## config.mk

```make
export PLATFORM = ihp-sg13g2
export DESIGN_NAME = serie_paralelo_rx
export DESIGN_NICKNAME = d
export VERILOG_FILES = /design/src/rtl/rx_pkg.sv /design/src/rtl/comparador_coma.sv /design/src/rtl/serie_paralelo_rx.sv
export SDC_FILE = /design/constraint.sdc
export NUM_CORES = 1
export LEC_CHECK = 0
export BUFFER_PORTS_ARGS = -buffer_cell sg13g2_buf_4
export CORE_MARGIN = 25
export CORE_UTILIZATION = 50
export DETAILED_ROUTE_END_ITERATION = 10
export GPL_TIMING_DRIVEN = 0
export PLACE_DENSITY = 0.71
export SYNTH_ARGS = -nofsm -noshare
export SYNTH_HDL_FRONTEND = slang
export SYNTH_HIERARCHICAL = 1
export SYNTH_SLANG_ARGS = --single-unit
```

## constraint.sdc

```tcl
create_clock -name clk -period 2.9 [get_ports clk]
set_input_delay 0.145 -clock clk [delete_from_list [all_inputs] [get_ports clk]]
set_output_delay 0.145 -clock clk [all_outputs]
set_load 0.02 [all_outputs]
```

## src/rtl/rx_pkg.sv

```systemverilog
// Shared receive-side definitions for the lane deserializer and the un-striping stage.
//   COMMA          : K28.5 alignment symbol
//   LOCK_COUNT_DEF : default number of consecutive aligned commas needed to lock
//   state_t        : deserializer FSM states
package rx_pkg;

    localparam logic [7:0]  COMMA          = 8'hBC;
    localparam int unsigned LOCK_COUNT_DEF = 4;

    typedef enum logic [1:0] {
        SEARCH = 2'd0,
        ALIGN  = 2'd1,
        ACTIVE = 2'd2
    } state_t;

endpackage

```

## src/rtl/comparador_coma.sv

```systemverilog
// Combinational comma detector.
//   dato    in  8  candidate byte
//   es_coma out 1  high when dato equals the comma symbol
module comparador_coma
    import rx_pkg::*;
(
    input  logic [7:0] dato,
    output logic       es_coma
);

    assign es_coma = (dato == COMMA);

endmodule

```

## src/rtl/serie_paralelo_rx.sv

```systemverilog
// Per-lane serial-to-parallel receiver with comma alignment.
// Slides a bit-level window over the stream looking for the comma, confirms
// LOCK_COUNT consecutive byte-aligned commas, then emits one byte every 8
// enabled cycles.
//   clk     in  1  bit clock, rising edge
//   reset   in  1  synchronous active-high reset (priority over enb)
//   enb     in  1  enable; 0 freezes all state and suppresses valid
//   entrada in  1  serial bit, MSB of each byte first
//   salida  out 8  recovered byte
//   valid   out 1  one-cycle strobe, salida updated this cycle
//   activo  out 1  high while locked
module serie_paralelo_rx
    import rx_pkg::*;
#(
    parameter int unsigned LOCK_COUNT = LOCK_COUNT_DEF
) (
    input  logic       clk,
    input  logic       reset,
    input  logic       enb,
    input  logic       entrada,
    output logic [7:0] salida,
    output logic       valid,
    output logic       activo
);

    // Value bc holds when the next aligned comma completes the lock.
    localparam logic [3:0] LOCK_LAST = 4'(LOCK_COUNT - 1);

    state_t     state_q, state_d;
    logic [7:0] sr_q, sr_d;
    logic [2:0] cnt_q, cnt_d;
    logic [3:0] bc_q, bc_d;
    logic [7:0] salida_q, salida_d;
    logic       valid_q, valid_d;
    logic       activo_q, activo_d;

    logic [7:0] nsr;
    logic       es_coma;
    logic       fin_byte;

    assign nsr      = {sr_q[6:0], entrada};
    assign fin_byte = (cnt_q == 3'd7);

    comparador_coma u_comparador_coma (
        .dato    (nsr),
        .es_coma (es_coma)
    );

    // State register and datapath registers.
    always_ff @(posedge clk) begin
        if (reset) begin
            state_q  <= SEARCH;
            sr_q     <= 8'h00;
            cnt_q    <= 3'd0;
            bc_q     <= 4'd0;
            salida_q <= 8'h00;
            valid_q  <= 1'b0;
            activo_q <= 1'b0;
        end else begin
            state_q  <= state_d;
            sr_q     <= sr_d;
            cnt_q    <= cnt_d;
            bc_q     <= bc_d;
            salida_q <= salida_d;
            valid_q  <= valid_d;
            activo_q <= activo_d;
        end
    end

    // Next-state logic.
    always_comb begin
        state_d = state_q;
        if (enb) begin
            unique case (state_q)
                SEARCH: begin
                    if (es_coma) begin
                        state_d = (LOCK_LAST == 4'd0) ? ACTIVE : ALIGN;
                    end
                end
                ALIGN: begin
                    if (fin_byte) begin
                        if (!es_coma) begin
                            state_d = SEARCH;
                        end else if (bc_q == LOCK_LAST) begin
                            state_d = ACTIVE;
                        end
                    end
                end
                ACTIVE:  state_d = ACTIVE;
                default: state_d = SEARCH;
            endcase
        end
    end

    // Counters and output next values.
    always_comb begin
        sr_d     = sr_q;
        cnt_d    = cnt_q;
        bc_d     = bc_q;
        salida_d = salida_q;
        valid_d  = 1'b0;
        if (enb) begin
            sr_d = nsr;
            unique case (state_q)
                SEARCH: begin
                    // A hit here is the first comma; byte phase starts now.
                    cnt_d = 3'd0;
                    if (es_coma) begin
                        bc_d = (LOCK_LAST == 4'd0) ? 4'd0 : 4'd1;
                    end
                end
                ALIGN: begin
                    cnt_d = cnt_q + 3'd1;
                    if (fin_byte) begin
                        if (!es_coma || bc_q == LOCK_LAST) begin
                            bc_d = 4'd0;
                        end else begin
                            bc_d = bc_q + 4'd1;
                        end
                    end
                end
                ACTIVE: begin
                    cnt_d = cnt_q + 3'd1;
                    if (fin_byte) begin
                        salida_d = nsr;
                        valid_d  = 1'b1;
                    end
                end
                default: begin
                    cnt_d = 3'd0;
                    bc_d  = 4'd0;
                end
            endcase
        end
    end

    assign activo_d = (state_d == ACTIVE);

    assign salida = salida_q;
    assign valid  = valid_q;
    assign activo = activo_q;

endmodule

```

==> results.json, run 1 <==
{
  "cts_hold_buf": 0,
  "start_kind": "register",
  "nFillCells": 253,
  "relSlewSlack_pct": 91.6,
  "antenna_cells": 0,
  "htreeDepth": 2,
  "r2r_end": "bc_q[3]$_SDFFE_PP0P_",
  "power.density_nw_per_um2": 219,
  "dr.pass1.iters": 4,
  "cts_resized": 0,
  "yosysMostFrequentCell": "nand2_1",
  "rr_startpoint": "sr_q[3]$_SDFFE_PP0P_",
  "rows": 18,
  "yosysSeqAreaShare_pct": 50.5,
  "final_util_pct": 62.5,
  "wl_mm": 4.01,
  "synth_top_area_share_pct": 50.5,
  "finalCritPeriodShare_pct": 43.9,
  "grt_max_degree": 9,
  "start_util_pct": 52.6,
  "grt_usage_pct": 4.15,
  "maxSlewViolCount": 0,
  "yosysWarnings": 4,
  "worst_slew_pin_slew_ns": 0.211,
  "grt_pass1_wl_mm": 6.57,
  "syn_to_final_growth_pct": 18.8,
  "worstPathCellList": "nand2_1 -> nor4_2 -> nor2b_2 -> nand4_1 -> o21ai_1 -> a21o_1",
  "cts_setup_buffers": 0,
  "critPathBufInv": 0,
  "synthTopCellsByArea": "dfrbpq_1, nand2_1, a21oi_2",
  "synth-seq-cells": 26,
  "stdcell_count": 198,
  "fmax_mhz": 785,
  "synth_flop_cell": "dfrbpq_1",
  "synthDistinctLibCells": 30,
  "syn_area_per_cell_um2": 17.1,
  "yosysTopAreaCell": "dfrbpq_1",
  "vias_per_cell": 5.71,
  "cp_max_fo": 5,
  "status": "finished, final reports clean",
  "critPathTopFamily": "simple AND/OR/NAND/NOR gates",
  "hold_viol_final": 0,
  "fin_crit_ns": 1.27,
  "path_class": "register to register",
  "p_leak_nw": 127,
  "synth_commonest_cells": "nand2_1, dfrbpq_1, a21oi_2, nor2_1",
  "final_nets": 202,
  "crit_start": "sr_q[3]$_SDFFE_PP0P_",
  "antenna_found_initial": 0,
  "maxCapViolCount": 0,
  "cts-root-buf": "buf_4",
  "min_path_type": "primary input to register",
  "cp.depth": 6,
  "clkSinkCount": 26,
  "drtAntennaViolNets": 0,
  "tns_ns": 0,
  "wl_per_cell_um": 20.2,
  "synth_area_um2": 2520,
  "endpoint_kind": "register",
  "dieHeight_um": 121,
  "drv_fanout": 0,
  "fin_worst_skew_ns": 0.00499,
  "cts_buffer_depth": 2,
  "dieArea_um2": 14700,
  "reg2reg_slack_ns": 1.63,
  "crit_required_ns": 2.99,
  "drive_gt1_share_pct": 22.2,
  "cts_tree": "done",
  "cpMaxStageDelayCell": "dfrbpq_1",
  "grt_pass1_vias": 1124,
  "hpwl_mm": 3.20,
  "chipWidth_um": 121,
  "slowest_delay_ns": 0.23,
  "drc": 0,
  "cts_made_buffers": 5,
  "taps": 0,
  "final-setup-viol-count": 0,
  "crit_end": "bc_q[3]$_SDFFE_PP0P_",
  "num_vias": 1130,
  "io_buffers": 11,
  "rsz0062_at_grt": "no",
  "vdd_drop_max_mv": 5.82,
  "grt_overflow": 0,
  "clock_latency_ns": 0.20,
  "worst_r2r_path_depth": 6,
  "coreArea_um2": 4800,
  "holdWs_ns": 0.0826,
  "syn_inst": 148,
  "gp_congestion": 0.508,
  "path_clk_slew_ns": 0.05,
  "io_pins": 14,
  "place_inst": 191,
  "drt_iter0_markers": 76,
  "crit_arrival_ns": 1.36
}
[worst register-to-register path: stages (launching register included)]
cell and delay (ns):
dfrbpq_1 0.23, nand2_1 0.09, nor4_2 0.19, nor2b_2 0.20, nand4_1 0.21, o21ai_1 0.15, a21o_1 0.10
[through the flow]
stage	power, mW	worst slack [ns]	cell area [um^2]
after floorplan	0.512	1.80	2710
after global placement	0.517	1.67	2860
after detailed placement	0.519	1.65	2920
after CTS	0.659	1.62	3000
after global routing	0.678	1.51	3000
final	0.656	1.63	3000
[how the worst min path moves through the flow]
stage | startpoint | end | cells after the start
global route | reset | bc_q[0]$_SDFFE_PP0P_ | 2
floorplan | entrada | salida[0]$_SDFFE_PP0P_ | 2
CTS | reset | bc_q[0]$_SDFFE_PP0P_ | 2
detailed placement | reset | bc_q[0]$_SDFFE_PP0P_ | 2
finish | reset | bc_q[0]$_SDFFE_PP0P_ | 2
global placement | reset | bc_q[0]$_SDFFE_PP0P_ | 2
[flip-flops by register name, indices dropped and copies added (netlist names)]
name and flops:
state_q 2, activo 1, valid 1, cnt_q 3
salida 8, bc_q 4, sr_q 7
[layout make-up]
type	instances	area, um^2	share of cell area, %
buffer	9	156	5.20
clock buffer	5	72.6	2.42
clock inverter	2	10.9	0.363
inverter	3	16.3	0.544
multi-input combinational	109	1070	35.7
sequential	26	1270	42.5
tie	26	189	6.29
timing repair buffer	18	210	7.02
[metal layers]
metal / up-vias / wire (um) / track usage, %
Metal1: 595 / - / -
Metal2: 512 / 2030 / 10.2
Metal3: 23 / 1860 / 6.81
Metal4: 0 / 111 / 0
Metal5: - / 0 / 0
[power by group]
group	total [mW]	internal [mW]	switching (mW)
sequential	0.489	0.487	0.00259
clock	0.143	0.0658	0.0769
combinational	0.0242	0.00880	0.0154
[logic make-up after synthesis]
kind of cell	count (synthesis)	synth area share (%)
and+or+nand+nor	74	26.5
AOI/OAI and AO/OA	34	15.4
DFF	26	50.5
buffers and inverters	12	6.83
xor gates and xnor gates	1	0.575
other	1	0.288
[placed cells by master, fill, tap and decap left out, drive strengths merged, types with 4 or more instances in the layout]
cell type / Yosys / layout
nor2: 9 / 9
inv: 3 / 5
nand4: 6 / 6
a21o: 4 / 4
buf: 9 / 32
dfrbpq: 26 / 26
nand2: 36 / 36
nor2b: 5 / 5
a21oi: 17 / 17
nand3: 4 / 4
tiehi: 1 / 26
o21ai: 8 / 8
Power figures use the tool's default switching activity.
==> run 2, diff against run 1 <==
==> constraint.sdc (replaced) <==
create_clock -name clk -period 1.35 [get_ports clk]
set_input_delay 0.0675 -clock clk [delete_from_list [all_inputs] [get_ports clk]]
set_output_delay 0.0675 -clock clk [all_outputs]
set_load 0.02 [all_outputs]
==> results.json, run 2 (synthesized netlist as in run 1, its figures left out) <==
{
  "drtAntennaViolNets": 0,
  "largest_reg_flops": 8,
  "final_design_area_no_fill_um2": 3010,
  "metal4_length_um": 73,
  "htreeDepth": 2,
  "vdd_drop_max_mv": 12.7,
  "cts-root-buf": "buf_4",
  "pre_cts_slack_ns": 0.0961,
  "rsz0062_at_grt": "no",
  "antenna_found_initial": 0,
  "path_class": "register to register",
  "power_mw": 1.41,
  "fin_ws_ns": 0.108,
  "slowest_delay_ns": 0.23,
  "p_leak_nw": 127,
  "grt_usage_pct": 4.15,
  "grt_max_degree": 9,
  "place_inst": 191,
  "drc": 0,
  "rows": 18,
  "holdWs_ns": 0.00372,
  "worst_r2r_path_depth": 7,
  "clock_latency_ns": 0.20,
  "coreArea_um2": 4800,
  "cts_hold_buf": 0,
  "layout_common_cells": "nand2_1, dfrbpq_1, tiehi, buf_4",
  "final_util_pct": 62.7,
  "tns_ns": 0,
  "crit_required_ns": 1.44,
  "dr.pass1.iters": 4,
  "finalCritPeriodShare_pct": 92.0,
  "start_util_pct": 52.6,
  "crit_arrival_ns": 1.33,
  "power.density_nw_per_um2": 469,
  "path_clk_slew_ns": 0.05,
  "cts_made_buffers": 5,
  "num_vias": 1123,
  "hold_viol_final": 0,
  "fin_worst_skew_ns": 0.00565,
  "critPathBufInv": 1,
  "dieArea_um2": 14700,
  "taps": 0,
  "clkSinkCount": 26,
  "final_nets": 203,
  "wl_per_cell_um": 20.4,
  "start_kind": "register",
  "cts_buffer_depth": 2,
  "cts_tree": "done",
  "syn_to_final_growth_pct": 19.2,
  "drv_fanout": 0,
  "wl_mm": 4.05,
  "drive_gt1_share_pct": 22.6,
  "reg2reg_slack_ns": 0.11,
  "fin_crit_ns": 1.24,
  "hpwl_mm": 3.20,
  "grt_overflow": 0,
  "hp-start": "reset",
  "cp_max_fo": 5,
  "fmax_mhz": 805,
  "gp_congestion": 0.508,
  "io_buffers": 11,
  "vias_per_cell": 5.64,
  "antenna_cells": 0,
  "r2r_end": "bc_q[3]$_SDFFE_PP0P_",
  "relSlewSlack_pct": 91.6,
  "metal2Wirelength_mm": 2.12,
  "hold_path_depth": 2,
  "rr_startpoint": "sr_q[3]$_SDFFE_PP0P_",
  "min_path_type": "primary input to register",
  "maxSlewViolCount": 0,
  "grt_pass1_vias": 1124,
  "cpMaxStageDelayCell": "dfrbpq_1",
  "grt_pass1_wl_mm": 6.57,
  "dieHeight_um": 121,
  "critPathTopFamily": "simple AND/OR/NAND/NOR gates",
  "status": "finished, final reports clean",
  "maxCapViolCount": 0,
  "worstPathCellList": "nand2_1 -> nor4_2 -> nor2b_2 -> nand4_1 -> buf_2 -> o21ai_1 -> a21o_1",
  "final_common_cell": "nand2_1",
  "hold_end": "bc_q[0]$_SDFFE_PP0P_",
  "crit_start": "sr_q[3]$_SDFFE_PP0P_",
  "stdcell_count": 199,
  "placed_area_um2": 2920,
  "io_pins": 14,
  "route.metal3.wl_mm": 1.86,
  "drt_iter0_markers": 82,
  "worst_slew_pin_slew_ns": 0.210,
  "endpoint_kind": "register",
  "chipWidth_um": 121,
  "final-setup-viol-count": 0
}
[run 2: changes by cell type in the layout (fill, tap and decap cells not counted)]
cell | before | now
buf_2 | 1 | 2
[run 2: power by group]
part / switching (mW) / internal [mW]
clock network: 0.166 / 0.141
logic: 0.0333 / 0.0189
registers: 0.00557 / 1.05
[run 2: worst register-to-register path: stages (launching register included)]
cell and delay [ns]:
dfrbpq_1 0.23, nand2_1 0.09, nor4_2 0.19, nor2b_2 0.20, nand4_1 0.11, buf_2 0.12
o21ai_1 0.10, a21o_1 0.09
[run 2: how the worst max path moves through the flow]
stage | endpoint | slack (ns) | cells past startpoint
2_1_floorplan | bc_q[1]$_SDFFE_PP0P_ | 0.25 | 6
3_3_place_gp | bc_q[2]$_SDFFE_PP0P_ | 0.12 | 6
3_5_place_dp | bc_q[3]$_SDFFE_PP0P_ | 0.1 | 6
4_1_cts | bc_q[3]$_SDFFE_PP0P_ | 0.07 | 6
5_1_grt | bc_q[2]$_SDFFE_PP0P_ | 0.008 | 7
6_report | bc_q[3]$_SDFFE_PP0P_ | 0.11 | 7
[run 2: area by class of cell]
cell class                      instances  area [um^2]
Buffer                                  9          156
Clock inverter                          2         10.9
Timing Repair Buffer                   19          220
Multi-Input combinational cell        109         1070
Inverter                                3         16.3
Clock buffer                            5         72.6
Sequential cell                        26         1270
Tie cell                               26          189
Fill cell                             253         1790
[run 2: metal layers]
metal / track usage [%] / part of all wire, % / vias to the layer above
Metal4: 0 / 1.8 / 0
Metal1: - / - / 598
Metal2: 10.2 / 52 / 504
Metal5: 0 / 0 / -
Metal3: 6.81 / 46 / 21
[run 2: repair_timing]
item,4_1_cts,5_1_grt
resized for setup,0,0
setup endpoints to repair,0,3
endpoints found under the hold margin,0,0
setup buffers,0,1
==> run 3, diff against run 2 <==
--- a/config.mk
+++ b/config.mk
@@ -5,6 +5,7 @@
 export SDC_FILE = /design/constraint.sdc
 export NUM_CORES = 1
 export LEC_CHECK = 0
+export ABC_AREA = 1
 export BUFFER_PORTS_ARGS = -buffer_cell sg13g2_buf_4
 export CORE_MARGIN = 25
 export CORE_UTILIZATION = 50
==> results.json, run 3 <==
{
  "dr.pass1.iters": 4,
  "fmax_mhz": 869,
  "start_kind": "primary input",
  "cts_buffer_depth": 2,
  "clock_latency_ns": 0.21,
  "register_area_um2": 1270,
  "synthDistinctLibCells": 21,
  "path_class": "primary input to register",
  "fin_worst_skew_ns": 0.00319,
  "cts-root-buf": "buf_2",
  "place_inst": 202,
  "finalCritPeriodShare_pct": 85.3,
  "vdd_drop_max_mv": 5.52,
  "drtAntennaViolNets": 0,
  "antenna_found_initial": 0,
  "drv_fanout": 0,
  "syn_to_final_growth_pct": 20.1,
  "synth_flop_cell": "dfrbpq_1",
  "hold_viol_final": 0,
  "worstPathCellList": "dlygate4sd3_1 -> buf_4 -> inv_2 -> buf_1 -> buf_1 -> buf_1 -> o21ai_1 -> a21oi_1",
  "yosysMostFrequentCell": "dfrbpq_1",
  "critPathTopFamily": "buffers and inverters",
  "final_nets": 214,
  "chipWidth_um": 119,
  "maxSlewViolCount": 0,
  "yosysTopAreaCell": "dfrbpq_1",
  "io_pins": 14,
  "rows": 17,
  "crit_arrival_ns": 1.24,
  "coreArea_um2": 4380,
  "gp_congestion": 0.484,
  "drc": 0,
  "grt_max_degree": 9,
  "final-setup-viol-count": 0,
  "largest_reg_flops": 8,
  "synth-seq-cells": 26,
  "power.density_nw_per_um2": 490,
  "relSlewSlack_pct": 92.2,
  "critPathBufInv": 6,
  "dieHeight_um": 119,
  "slowest_delay_ns": 0.36,
  "endpoint_kind": "register",
  "io_buffers": 13,
  "syn_area_per_cell_um2": 15.0,
  "num_vias": 1097,
  "hpwl_mm": 3.15,
  "cts_setup_buffers": 0,
  "yosysWarnings": 4,
  "wl_mm": 3.88,
  "stdcell_count": 210,
  "p_leak_nw": 105,
  "status": "finished, final reports clean",
  "drive_gt1_share_pct": 19.5,
  "yosysSeqAreaShare_pct": 53.5,
  "tns_ns": 0,
  "cts_tree": "done",
  "cp_max_fo": 8,
  "cts_made_buffers": 5,
  "synth_top_area_share_pct": 53.5,
  "multiInputGateArea_um2": 907,
  "cts_hold_buf": 1,
  "grt_overflow": 0,
  "grt_pass1_vias": 1121,
  "taps": 0,
  "worst_slew_pin_slew_ns": 0.195,
  "start_util_pct": 54.3,
  "fin_crit_ns": 1.15,
  "nFillCells": 240,
  "antenna_cells": 0,
  "cpMaxStageDelayCell": "dlygate4sd3_1",
  "htreeDepth": 2,
  "layout_common_cells": "dfrbpq_1, tiehi, nand2_1, inv_1, a21oi_1",
  "synth_commonest_cells": "dfrbpq_1, nand2_1, inv_1",
  "grt_pass1_wl_mm": 6.65,
  "drt_iter0_markers": 121,
  "clkSinkCount": 26,
  "syn_inst": 159,
  "synthTopCellsByArea": "dfrbpq_1, a21oi_1, nand2_1",
  "vias_per_cell": 5.22,
  "dieArea_um2": 14200,
  "rsz0062_at_grt": "no",
  "maxCapViolCount": 0,
  "cts_resized": 0,
  "crit_required_ns": 1.44,
  "crit_top_cell": "buf_1",
  "path_clk_slew_ns": 0.08,
  "min_path_type": "primary input to register",
  "grt_usage_pct": 4.16,
  "wl_per_cell_um": 18.5,
  "synth_area_um2": 2380
}
[run 3: cell types whose count changed after synthesis, sizes merged, moves of 3 or more]
cell / before / now
inv: 3 / 26
nor2: 9 / 23
nand2: 36 / 29
o21ai: 8 / 15
buf: 9 / 3
nand4: 6 / 0
nor3: 1 / 7
a21o: 4 / 1
a21oi: 17 / 20
a22oi: 3 / 0
nand2b: 3 / 0
[run 3: cells by family (layout without fill, tap and decap cells)]
group / after synthesis / after routing / share of synthesized area (%)
and+or+nand+nor: 67 / 67 / 24.0
DFF: 26 / 26 / 53.5
other: 1 / 26 / 0.305
buffers and inverters: 29 / 55 / 8.08
AOI/OAI and AO/OA: 36 / 36 / 14.1
[run 3: path summary, 6_finish.rpt]
path / start / to / slack, ns / cells past startpoint
setup / recovery: reset / sr_q[0]$_SDFFE_PP0P_ / 0.20 / 8
hold / removal: enb / sr_q[3]$_SDFFE_PP0P_ / 0.03 / 3
setup reg to reg: sr_q[2]$_SDFFE_PP0P_ / activo$_SDFF_PP0_ / 0.24 / 10
hold reg to reg: salida[4]$_SDFFE_PP0P_ / salida[4]$_SDFFE_PP0P_ / 0.30 / 2
[run 3: through the flow]
| stage | area (um^2) | util [%] | hold slack (ns) | power (mW) | worst slack (ns) |
|---|---|---|---|---|---|
| after floorplan | 2560 | - | 0.123 | 1.15 | 0.445 |
| after global placement | 2750 | 62.8 | 0.227 | 1.17 | 0.348 |
| after CTS | 2860 | 65.3 | 0.0189 | 1.41 | 0.203 |
| after global routing | 2860 | 65.3 | 0.00260 | 1.45 | 0.107 |
| final | 2860 | 65.3 | 0.0258 | 1.40 | 0.199 |
| after detailed placement | 2790 | 63.6 | 0.228 | 1.18 | 0.206 |
[run 3: worst reg2reg max path, stage by stage, from the launching register on]
cell and delay [ns]:
dfrbpq_1 0.25, nand2_2 0.06, inv_2 0.03, nand2_2 0.04, nor2_2 0.08, inv_1 0.06
nor2_2 0.12, nand3_1 0.12, nand2_1 0.05, nand2_1 0.08, nor2_1 0.09
[run 3: where the power goes]
group / total [mW] / internal, mW / switching (mW)
logic: 0.0864 / 0.0301 / 0.0563
clock network: 0.243 / 0.0792 / 0.164
registers: 1.07 / 1.06 / 0.0152
[run 3: final cells by class]
class | instances | share of cell area, %
sequential | 26 | 44.5
inverter | 26 | 5.71
tie | 26 | 6.60
clock inverter | 2 | 0.381
timing repair buffer | 19 | 8.44
buffer | 3 | 1.02
multi-input combinational | 103 | 31.7
clock buffer | 5 | 1.59
[run 3: routing by layer]
| layer | track usage, % | routed length [um] |
|---|---|---|
| Metal4 | 0.0332 | 173 |
| Metal5 | 0 | 0 |
| Metal3 | 6.00 | 1590 |
| Metal2 | 11.3 | 2120 |
